--- src/rtl/mem_access_pkg.sv ---
// Shared encodings for the data memory access controller.
package mem_access_pkg;

  // Access size encodings as presented on cpu_size
  localparam logic [1:0] SIZE_BYTE = 2'b00;
  localparam logic [1:0] SIZE_HALF = 2'b01;
  localparam logic [1:0] SIZE_WORD = 2'b10;
  localparam logic [1:0] SIZE_ILL  = 2'b11;

  // Byte address of RAM word 0 unless overridden
  localparam logic [31:0] DEFAULT_BASE_ADDR = 32'h1001_0000;

  // Controller FSM states
  typedef enum logic [1:0] {
    ST_IDLE   = 2'b00,
    ST_ACCESS = 2'b01,
    ST_MERGE  = 2'b10,
    ST_RESP   = 2'b11
  } state_e;

endpackage

--- src/rtl/mem_lane_unit.sv ---
// Little-endian lane extraction/extension for loads and lane merge for
// sub-word stores. Purely combinational.
module mem_lane_unit
  import mem_access_pkg::*;
(
  input  logic [1:0]  offset_i,
  input  logic [1:0]  size_i,
  input  logic        unsigned_i,
  input  logic [31:0] old_word_i,
  input  logic [15:0] wdata_i,
  output logic [31:0] load_o,
  output logic [31:0] merged_o
);

  logic [4:0]  byte_sh_s;
  logic [4:0]  half_sh_s;
  logic [7:0]  byte_s;
  logic [15:0] half_s;

  // Select the addressed lane, extend it, and build the merged store word
  always_comb begin
    byte_sh_s = {offset_i, 3'b000};
    half_sh_s = {offset_i[1], 4'b0000};
    byte_s    = 8'(old_word_i >> byte_sh_s);
    half_s    = 16'(old_word_i >> half_sh_s);
    load_o    = 32'h0000_0000;
    merged_o  = old_word_i;
    case (size_i)
      SIZE_BYTE: begin
        if (unsigned_i) begin
          load_o = {24'h00_0000, byte_s};
        end else begin
          load_o = {{24{byte_s[7]}}, byte_s};
        end
        merged_o = (old_word_i & ~(32'h0000_00FF << byte_sh_s)) |
                   ({24'h00_0000, wdata_i[7:0]} << byte_sh_s);
      end
      SIZE_HALF: begin
        if (unsigned_i) begin
          load_o = {16'h0000, half_s};
        end else begin
          load_o = {{16{half_s[15]}}, half_s};
        end
        merged_o = (old_word_i & ~(32'h0000_FFFF << half_sh_s)) |
                   ({16'h0000, wdata_i} << half_sh_s);
      end
      SIZE_WORD: begin
        load_o   = old_word_i;
        merged_o = old_word_i;
      end
      default: begin
        load_o   = 32'h0000_0000;
        merged_o = old_word_i;
      end
    endcase
  end

endmodule

--- src/rtl/data_mem_access_ctrl.sv ---
// Load/store access controller in front of a word-addressed single-port
// RAM. Sub-word stores are done as read-modify-write; illegal, misaligned
// and out-of-range requests are answered with an error without a RAM access.
module data_mem_access_ctrl
  import mem_access_pkg::*;
#(
  parameter int          DATA_WIDTH   = 32,
  parameter int          MEMORY_DEPTH = 64,
  parameter logic [31:0] BASE_ADDR    = DEFAULT_BASE_ADDR
) (
  input  logic                  clk,
  input  logic                  reset,
  input  logic                  cpu_valid,
  output logic                  cpu_ready,
  input  logic                  cpu_we,
  input  logic [1:0]            cpu_size,
  input  logic                  cpu_unsigned,
  input  logic [DATA_WIDTH-1:0] cpu_addr,
  input  logic [DATA_WIDTH-1:0] cpu_wdata,
  output logic                  cpu_rvalid,
  output logic                  cpu_err,
  output logic [DATA_WIDTH-1:0] cpu_rdata,
  output logic                  ram_we,
  output logic [DATA_WIDTH-1:0] ram_addr,
  output logic [DATA_WIDTH-1:0] ram_wdata,
  input  logic [DATA_WIDTH-1:0] ram_rdata
);

  localparam logic [DATA_WIDTH-1:0] RAM_BYTES = DATA_WIDTH'(4 * MEMORY_DEPTH);

  state_e                  state_q, state_d;
  logic                    ready_q, ready_d;
  logic                    rvalid_q, rvalid_d;
  logic                    err_q, err_d;
  logic [DATA_WIDTH-1:0]   rdata_q, rdata_d;
  logic                    ram_we_q, ram_we_d;
  logic [DATA_WIDTH-1:0]   ram_addr_q, ram_addr_d;
  logic [DATA_WIDTH-1:0]   ram_wdata_q, ram_wdata_d;

  logic                    we_q, we_d;
  logic [1:0]              size_q, size_d;
  logic                    uns_q, uns_d;
  logic [1:0]              off_q, off_d;
  logic [15:0]             wdata_q, wdata_d;

  logic [DATA_WIDTH-1:0]   rel_addr_s;
  logic                    req_err_s;
  logic [DATA_WIDTH-1:0]   load_val_s;
  logic [DATA_WIDTH-1:0]   merged_s;

  mem_lane_unit u_lane (
    .offset_i   (off_q),
    .size_i     (size_q),
    .unsigned_i (uns_q),
    .old_word_i (ram_rdata),
    .wdata_i    (wdata_q),
    .load_o     (load_val_s),
    .merged_o   (merged_s)
  );

  // Request legality: size, alignment and window check (unsigned wrap catches addr < base)
  always_comb begin
    rel_addr_s = cpu_addr - BASE_ADDR;
    req_err_s  = 1'b0;
    if (cpu_size == SIZE_ILL) begin
      req_err_s = 1'b1;
    end else if ((cpu_size == SIZE_HALF) && cpu_addr[0]) begin
      req_err_s = 1'b1;
    end else if ((cpu_size == SIZE_WORD) && (cpu_addr[1:0] != 2'b00)) begin
      req_err_s = 1'b1;
    end else if (rel_addr_s >= RAM_BYTES) begin
      req_err_s = 1'b1;
    end else begin
      req_err_s = 1'b0;
    end
  end

  // Next-state and next-output logic; outputs are computed one cycle ahead
  always_comb begin
    state_d     = state_q;
    ready_d     = ready_q;
    rvalid_d    = 1'b0;
    err_d       = 1'b0;
    rdata_d     = rdata_q;
    ram_we_d    = 1'b0;
    ram_addr_d  = ram_addr_q;
    ram_wdata_d = ram_wdata_q;
    we_d        = we_q;
    size_d      = size_q;
    uns_d       = uns_q;
    off_d       = off_q;
    wdata_d     = wdata_q;
    case (state_q)
      ST_IDLE: begin
        if (cpu_valid && ready_q) begin
          we_d    = cpu_we;
          size_d  = cpu_size;
          uns_d   = cpu_unsigned;
          off_d   = cpu_addr[1:0];
          wdata_d = cpu_wdata[15:0];
          rdata_d = '0;
          ready_d = 1'b0;
          if (req_err_s) begin
            state_d  = ST_RESP;
            rvalid_d = 1'b1;
            err_d    = 1'b1;
          end else begin
            state_d     = ST_ACCESS;
            ram_addr_d  = {cpu_addr[DATA_WIDTH-1:2], 2'b00};
            ram_wdata_d = cpu_wdata;
            ram_we_d    = cpu_we && (cpu_size == SIZE_WORD);
          end
        end else begin
          ready_d = 1'b1;
        end
      end
      ST_ACCESS: begin
        if (we_q && (size_q != SIZE_WORD)) begin
          // ram_rdata is the old word here; the merged word is written next cycle
          state_d     = ST_MERGE;
          ram_we_d    = 1'b1;
          ram_wdata_d = merged_s;
        end else if (we_q) begin
          state_d  = ST_RESP;
          rvalid_d = 1'b1;
        end else begin
          state_d  = ST_RESP;
          rvalid_d = 1'b1;
          rdata_d  = load_val_s;
        end
      end
      ST_MERGE: begin
        state_d  = ST_RESP;
        rvalid_d = 1'b1;
      end
      ST_RESP: begin
        state_d = ST_IDLE;
        ready_d = 1'b1;
      end
      default: begin
        state_d = ST_IDLE;
        ready_d = 1'b0;
      end
    endcase
  end

  // State, output and request-latch registers
  always_ff @(posedge clk or negedge reset) begin
    if (!reset) begin
      state_q     <= ST_IDLE;
      ready_q     <= 1'b0;
      rvalid_q    <= 1'b0;
      err_q       <= 1'b0;
      rdata_q     <= '0;
      ram_we_q    <= 1'b0;
      ram_addr_q  <= BASE_ADDR;
      ram_wdata_q <= '0;
      we_q        <= 1'b0;
      size_q      <= SIZE_BYTE;
      uns_q       <= 1'b0;
      off_q       <= 2'b00;
      wdata_q     <= 16'h0000;
    end else begin
      state_q     <= state_d;
      ready_q     <= ready_d;
      rvalid_q    <= rvalid_d;
      err_q       <= err_d;
      rdata_q     <= rdata_d;
      ram_we_q    <= ram_we_d;
      ram_addr_q  <= ram_addr_d;
      ram_wdata_q <= ram_wdata_d;
      we_q        <= we_d;
      size_q      <= size_d;
      uns_q       <= uns_d;
      off_q       <= off_d;
      wdata_q     <= wdata_d;
    end
  end

  assign cpu_ready  = ready_q;
  assign cpu_rvalid = rvalid_q;
  assign cpu_err    = err_q;
  assign cpu_rdata  = rdata_q;
  assign ram_we     = ram_we_q;
  assign ram_addr   = ram_addr_q;
  assign ram_wdata  = ram_wdata_q;

endmodule

--- config.mk ---
export PLATFORM = asap7
export DESIGN_NAME = data_mem_access_ctrl
export DESIGN_NICKNAME = d
export VERILOG_FILES = /design/src/rtl/mem_access_pkg.sv /design/src/rtl/mem_lane_unit.sv /design/src/rtl/data_mem_access_ctrl.sv
export SDC_FILE = /design/constraint.sdc
export NUM_CORES = 1
export LEC_CHECK = 0
export BUFFER_PORTS_ARGS = -buffer_cell BUFx2_ASAP7_75t_R
export CAP_MARGIN = 25
export CORE_AREA = 1 1 14.5 14.7
export CORNER = TC
export DETAILED_ROUTE_END_ITERATION = 6
export DIE_AREA = 0 0 15.5 15.7
export HOLD_SLACK_MARGIN = 6.0
export PLACE_DENSITY_LB_ADDON = 0.05
export SLEW_MARGIN = 25
export SYNTH_ARGS = -nofsm -noshare
export SYNTH_HDL_FRONTEND = slang
export SYNTH_HIERARCHICAL = 1
export SYNTH_MINIMUM_KEEP_SIZE = 0
export SYNTH_SLANG_ARGS = --single-unit
--- constraint.sdc ---
# times in ps, capacitances in fF
create_clock -name clk -period 520 [get_ports clk]
set_clock_uncertainty 20 [all_clocks]
set_input_delay 52 -clock clk [delete_from_list [all_inputs] [get_ports clk]]
set_output_delay 52 -clock clk [all_outputs]
set_load 2 [all_outputs]
==> reports/qor.txt, run 1 <==
Initial Util = 58.19%
Rows = 50
Critical path launch point type = flop
Peak VDD IR = 0.004499 V
CP arrival = 435 ps
Data required, critical path = 559 ps
Vias in the first global route = 8319
Post-cts resize count = 0
Share of layout cells above drive strength 1 = 43.14%
Async S/R FF share, synth = 100.0%
Final Hold Fails = 0
Reg2reg setup slack = 124 ps
Die Y-Extent = 15.70 µm
M4 Wirelength = 365 µm
Post-Syn Area = 105.6 µm²
Clock Sinks = 122
Leakage = 104.2 nW
Worst-Skew Late Latency = 84 ps
Die width = 15.50 µm
CP Class = reg2reg
Ys flop type = DFFASRHQNx1
Syn. warnings = 33
Hold-fix buffers at CTS = 95
Initial DRC Count = 354
Unrepaired setup endpoints after global routing = no
Post-synth top area cell = DFFASRHQNx1
First-pass GRT wire length = 4165 µm
Number of primary I/O pins = 203
Post-DR vias/cell = 6.924
Worst-Margin Slew = 235.2 ps
Most frequent cells after synthesis = INVx1 (167), DFFASRHQNx1 (122), AO21x1 (65)
Clock buffer depth = 2
Final period utilization = 76.15%
# diodes = 0
Hold Crit Class = in2async
Dominant cells by area after synthesis = DFFASRHQNx1 (44%), INVx1 (6.9%), AO21x1 (5.4%), AND2x2 (4.7%), AOI22x1 (4.4%)
Total wire length = 2659 µm
Postcts setup bufs = 0
Setup crit end kind = flop
Vias = 8973
Seq/Total Area, Yosys = 43.78%
Finish-stage setup viols = 0
GP Congestion = 0.6053
Total Power = 1.594 mW
H-Tree Depth = 4
Setup TNS = 0 ps
M2 wire length = 877 µm
WL per Instance = 2.052 µm
Avg Inst Size Synth = 0.1347 µm²
Die ar. = 243.4 µm²
First-pass iteration count of the detailed router = 4
Nets@finish = 1286
GRT Overall Usage = 13.28%
IO buf count = 200
Total CTS buffers = 17
Seq cells post-synth = 122
Max Fclk = 2.525 GHz
# DRC = 0
Most common cell in the netlist = INVx1
Max_cap viols = 0
Clk slew on worst S/H paths = 17 ps
Syn Inst Count = 784
Synth unique cells = 39
Core Box Area = 181.5 µm²
Slew headroom = 26.51%
Post-synth top area share = 43.78%
Post-layout minimum cycle time = 396.0 ps
Syn-to-layout area delta = 31.13%
Overflow after GRT = 0
CP Max Fanout = 21
Root Driver = BUFx4
Final Slew Violations = 0
ANT nets after route = 0
Hpwl dp = 1957 µm
Pwr per Cell Area = 11510 mW/mm²
CTS tree = built
M3 WL = 1292 µm
Largest net degree at the start of global routing = 65
Status = completed
-- through the flow --
stage / setup slack, ps / cells / hold slack, ps / utilization (%) / instance area, µm²
3_3_place_gp: 114.2 / 1161 / 36.66 / 68.57 / 124.5
4_1_cts: 129.5 / 1291 / 6.406 / 76.10 / 138.1
2_1_floorplan: 185.5 / 906 / 5.332 / - / 111.0
6_report: 124.0 / 1296 / 6.515 / 76.31 / 138.5
5_1_grt: 111.5 / 1296 / 6.014 / 76.31 / 138.5
3_5_place_dp: 111.0 / 1164 / 37.05 / 69.00 / 125.3
-- path summary, 6_finish.rpt --
path,startpoint,endpoint,cells past startpoint
setup reg to reg,size_q[0]$_DFFE_PN0P_,ram_wdata[20]$_DFFE_PN0P_,9
min in group clk,cpu_wdata[18],ram_wdata[18]$_DFFE_PN0P_,5
setup / recovery,size_q[0]$_DFFE_PN0P_,ram_wdata[20]$_DFFE_PN0P_,9
max in group asynchronous,reset,cpu_rdata[3]$_DFFE_PN0P_,7
hold / removal,reset,cpu_ready$_DFFE_PN0P_,5
hold reg to reg,ram_wdata[29]$_DFFE_PN0P_,ram_wdata[29]$_DFFE_PN0P_,1
-- state kept, by name, summed over array words and instances (netlist names), 2 cells and up --
register,cells
size_q,2
off_q,2
ram_wdata,32
state_q,2
ram_addr,30
wdata_q,16
cpu_rdata,32
-- power by group --
group | internal, mW | total (mW) | leakage, nW | switching, mW
combinational | 0.393 | 0.865 | 76.9 | 0.473
clock | 0.159 | 0.301 | 7.29 | 0.141
sequential | 0.379 | 0.428 | 20.0 | 0.0493
total | 0.931 | 1.59 | 104 | 0.663
-- per-layer routing --
layer  track usage [%]  up-vias  share of wire, %
M3               26.49      801                49
M4               4.922      129                14
M1                   -     3329                 -
M7                   0        -                 0
M2               29.56     4714                33
M5               4.205        0               4.7
M6                   0        0                 0
-- cell type report --
type	instances	area (µm²)
clock buffers	18	3.543
tie cells	124	5.424
inverters	167	7.305
fillers	972	43.01
repair buffers	315	23.84
multi-input cells	436	46.82
clock inverters	14	2.420
well taps	100	2.916
flip-flops and latches	122	46.25
-- worst max-delay path, stage by stage, from the launching register on --
cell and delay [ps]:
DFFASRHQNx1 59, INVx1 11, BUFx3 34, INVx1 77, NAND2x1 35, NAND2x1 45
AO21x1 31, INVx1 9, OA211x2 31, AOI22x1 16
-- logic make-up after synthesis --
| kind of cell | after synthesis | share of synthesized area (%) |
|---|---|---|
| buffers and inverters | 224 | 11.82 |
| AOI/OAI and AO/OA | 230 | 25.47 |
| and+or+nand+nor | 204 | 18.55 |
| DFF | 122 | 43.78 |
| xor gates and xnor gates | 2 | 0.3037 |
| other | 2 | 0.08282 |
-- layout by cell type (no fill, tap or decap), drive strengths merged, types with 3 or more instances in the layout --
cell and count:
NAND2 40, OR4 3, CKINVDC 4, AO21 65, DFFASRHQN 122, AO221 9
TIEHI 122, INV 177, AOI22 32, AOI21 3, AND2 78, AND4 3
NOR2 11, OR3 29, OR5 3, OA22 8, AO222 11, AND3 31
BUF 333, OR2 3, OA21 26, AO32 36, OA211 35
No activity file was read; power rests on OpenSTA's default activity.
==> run 2, diff against run 1 <==
Settings changed: CORE_AREA 1 1 14.5 14.7 to 1 1 15.7 15.9, DIE_AREA 0 0 15.5 15.7 to 0 0 16.7 16.9.
Clock period 520 ps to 320 ps, I/O delays scaled along.
==> run 2 against run 1 <==
  * Register-to-register slack worse by 110 ps
  * Highest routed layer unchanged
  * Die area up 16%
  * Critical path depth down 3
  * Global-route usage down 0.99 points
  * Setup slack worse by 110 ps
  * Combinational power up 76%
  * Core utilization down 6.3 points
  * Design area up 7.9%
  * Via count up 5.8%
  * Critical path type unchanged
  * Sequential cell count unchanged
  * Fmax up 28%
  * Sequential share of layout area down 2.4 points
==> reports/qor.txt, run 2 (same netlist as run 1, synthesis figures left out) <==
CP Class = reg2reg (unchanged)
Hold EP = ram_wdata[12]$_DFFE_PN0P_
Final Slew Violations = 0 (unchanged)
Max_cap viols = 0 (unchanged)
Die ar. = 282.2 µm² (was 243.4 µm²)
Vias = 9491 (was 8973)
CP Max Fanout = 64 (was 21)
Initial Util = 49.51% (was 58.19%)
Rows = 54 (was 50)
First-pass GRT wire length = 4451 µm (was 4165 µm)
Max Fclk = 3.230 GHz (was 2.525 GHz)
Finish-stage setup viols = 0 (unchanged)
Leading cell types in the layout, fill and taps excluded = BUFx2 (400), INVx1 (165), DFFASRHQNx1 (122), TIEHIx1 (122), AO21x1 (65) (was BUFx2 (299), INVx1 (167), DFFASRHQNx1 (122), TIEHIx1 (122), AO21x1 (65))
Final Hold Fails = 0 (unchanged)
Worst-Skew Late Latency = 83 ps (was 84 ps)
Reg2reg start = state_q[1]$_DFFE_PN0P_ (was size_q[0]$_DFFE_PN0P_)
IO buf count = 200 (unchanged)
First-pass iteration count of the detailed router = 4 (unchanged)
Hold Crit Class = in2reg (was in2async)
Root Driver = BUFx4 (unchanged)
Hold_ws = 9.549 ps (was 6.515 ps)
Multi-input logic area = 47.02 µm² (was 46.82 µm²)
GRT Max-Usage Layer = M2 (unchanged)
Postcts setup bufs = 0 (unchanged)
# diodes = 0 (unchanged)
Vias in the first global route = 8772 (was 8319)
# DRC = 0 (unchanged)
Comb power frac = 55.9% (was 54.3%)
GP Congestion = 0.6030 (was 0.6053)
GRT Overall Usage = 12.29% (was 13.28%)
Clock buffer depth = 2 (unchanged)
M2 Use GR = 27.93% (was 29.56%)
Total wire length = 2887 µm (was 2659 µm)
Post-DR vias/cell = 6.586 (was 6.924)
Reg2reg setup slack = 10 ps (was 124 ps)
Die Y-Extent = 16.90 µm (was 15.70 µm)
Data required, critical path = 363 ps (was 559 ps)
Syn-to-layout area delta = 41.49% (was 31.13%)
Leakage = 119.8 nW (was 104.2 nW)
WL per Instance = 2.003 µm (was 2.052 µm)
CTS tree = built (unchanged)
Setup crit end kind = flop (unchanged)
Largest net degree at the start of global routing = 71 (was 65)
Post-Place Setup Slack = -22.36 ps (was 111.0 ps)
Hold depth = 6
Internal = 1.632 mW (was 0.9308 mW)
Final core utilization = 70.05% (was 76.31%)
Slew headroom = 51.11% (was 26.51%)
Peak VDD IR = 0.006357 V (was 0.004499 V)
FF+latch area = 46.25 µm² (unchanged)
Setup crit start = state_q[1]$_DFFE_PN0P_ (was size_q[0]$_DFFE_PN0P_)
Unrepaired setup endpoints after global routing = no (unchanged)
Switching pwr = 1.083 mW (was 0.6633 mW)
Worst-Margin Slew = 156.4 ps (was 235.2 ps)
CP arrival = 353 ps (was 435 ps)
Critical path launch point type = flop (unchanged)
M3 usage = 24.76% (was 26.49%)
Setup TNS = 0 ps (unchanged)
ANT nets after route = 0 (unchanged)
Final WS setup = 10.39 ps (was 124.0 ps)
Total CTS buffers = 17 (unchanged)
Share of layout cells above drive strength 1 = 49.29% (was 43.14%)
Share of power burned in registers = 25.5% (was 26.9%)
Sw frac = 39.88% (was 41.61%)
Number of fill cells = 1209 (was 972)
Initial DRC Count = 229 (was 354)
Overflow after GRT = 0 (unchanged)
Post-layout minimum cycle time = 309.6 ps (was 396.0 ps)
Core Box Area = 213.4 µm² (was 181.5 µm²)
Clock Sinks = 122 (unchanged)
Pwr per Cell Area = 18160 mW/mm² (was 11510 mW/mm²)
Hpwl dp = 2064 µm (was 1957 µm)
Hold path start = cpu_wdata[12]
Reg2Reg Capture Point = ram_wdata[20]$_DFFE_PN0P_ (unchanged)
Clock power share = 18.5% (was 18.9%)
Most common cell after layout, fill and taps aside = BUFx2 (unchanged)
Worst R2R Path Depth = 6 (was 9)
Final period utilization = 96.75% (was 76.15%)
GR Util M4 = 3.919% (was 4.922%)
Number of primary I/O pins = 203 (unchanged)
Nets@finish = 1423 (was 1286)
Clk slew on worst S/H paths = 16 ps (was 17 ps)
Status = completed (unchanged)
H-Tree Depth = 4 (unchanged)
Die width = 16.70 µm (was 15.50 µm)
-- run 2: cell type report --
class                   count  area share, %
multi-input cells         437          31.46
flip-flops and latches    122          30.94
tie cells                 124          3.629
clock inverters            10         0.7804
inverters                 167          4.907
well taps                 108          2.107
repair buffers            451          23.28
clock buffers              22          2.897
-- run 2: worst max-delay path: stages, from the launching register on --
cell and delay (ps):
DFFASRHQNx1 73, NAND2x1 34, BUFx24 37, NAND2x1 19, BUFx2 24, OA211x2 37, AOI22x1 15
-- run 2: power groups by stage --
| stage | sequential [mW] | combinational, mW | clock (mW) |
|---|---|---|---|
| global placement | 0.701 | 1.44 | 0 |
| CTS | 0.694 | 1.51 | 0.505 |
| finish | 0.693 | 1.52 | 0.503 |
| detailed placement | 0.703 | 1.45 | 0 |
| global route | 0.701 | 1.59 | 0.523 |
| floorplan | 0.691 | 1.14 | 0 |
-- run 2: how the worst max path moves through the flow --
stage                                 to
3_3_place_gp     ram_addr[6]$_DFFE_PN0P_
5_1_grt          ram_addr[2]$_DFFE_PN0P_
4_1_cts        cpu_rdata[20]$_DFFE_PN0P_
3_5_place_dp     ram_addr[5]$_DFFE_PN0P_
2_1_floorplan  ram_wdata[31]$_DFFE_PN0P_
6_report       ram_wdata[20]$_DFFE_PN0P_
-- run 2: stage by stage --
| stage | instance area (µm²) | power (mW) | cells |
|---|---|---|---|
| 2_1_floorplan | 111.0 | 1.827 | 906 |
| 3_3_place_gp | 129.1 | 2.142 | 1207 |
| 3_5_place_dp | 129.1 | 2.150 | 1207 |
| 4_1_cts | 148.2 | 2.704 | 1425 |
| 5_1_grt | 149.5 | 2.811 | 1441 |
| 6_report | 149.5 | 2.715 | 1441 |
-- run 2: what timing repair did --
item / 4_1_cts / 5_1_grt
setup endpoints to repair: 8 / 48
hold endpoints to repair: 218 / 16
gates cloned: 1 / 0
hold buffers: 185 / 16
pin swaps: 1 / 0
resized for setup: 0 / 4
-- run 2: per-layer routing --
metal	vias up	wire length, µm
M7	-	0
M5	0	111
M3	690	1430
M6	0	0
M1	3607	-
M4	128	367
M2	5066	977
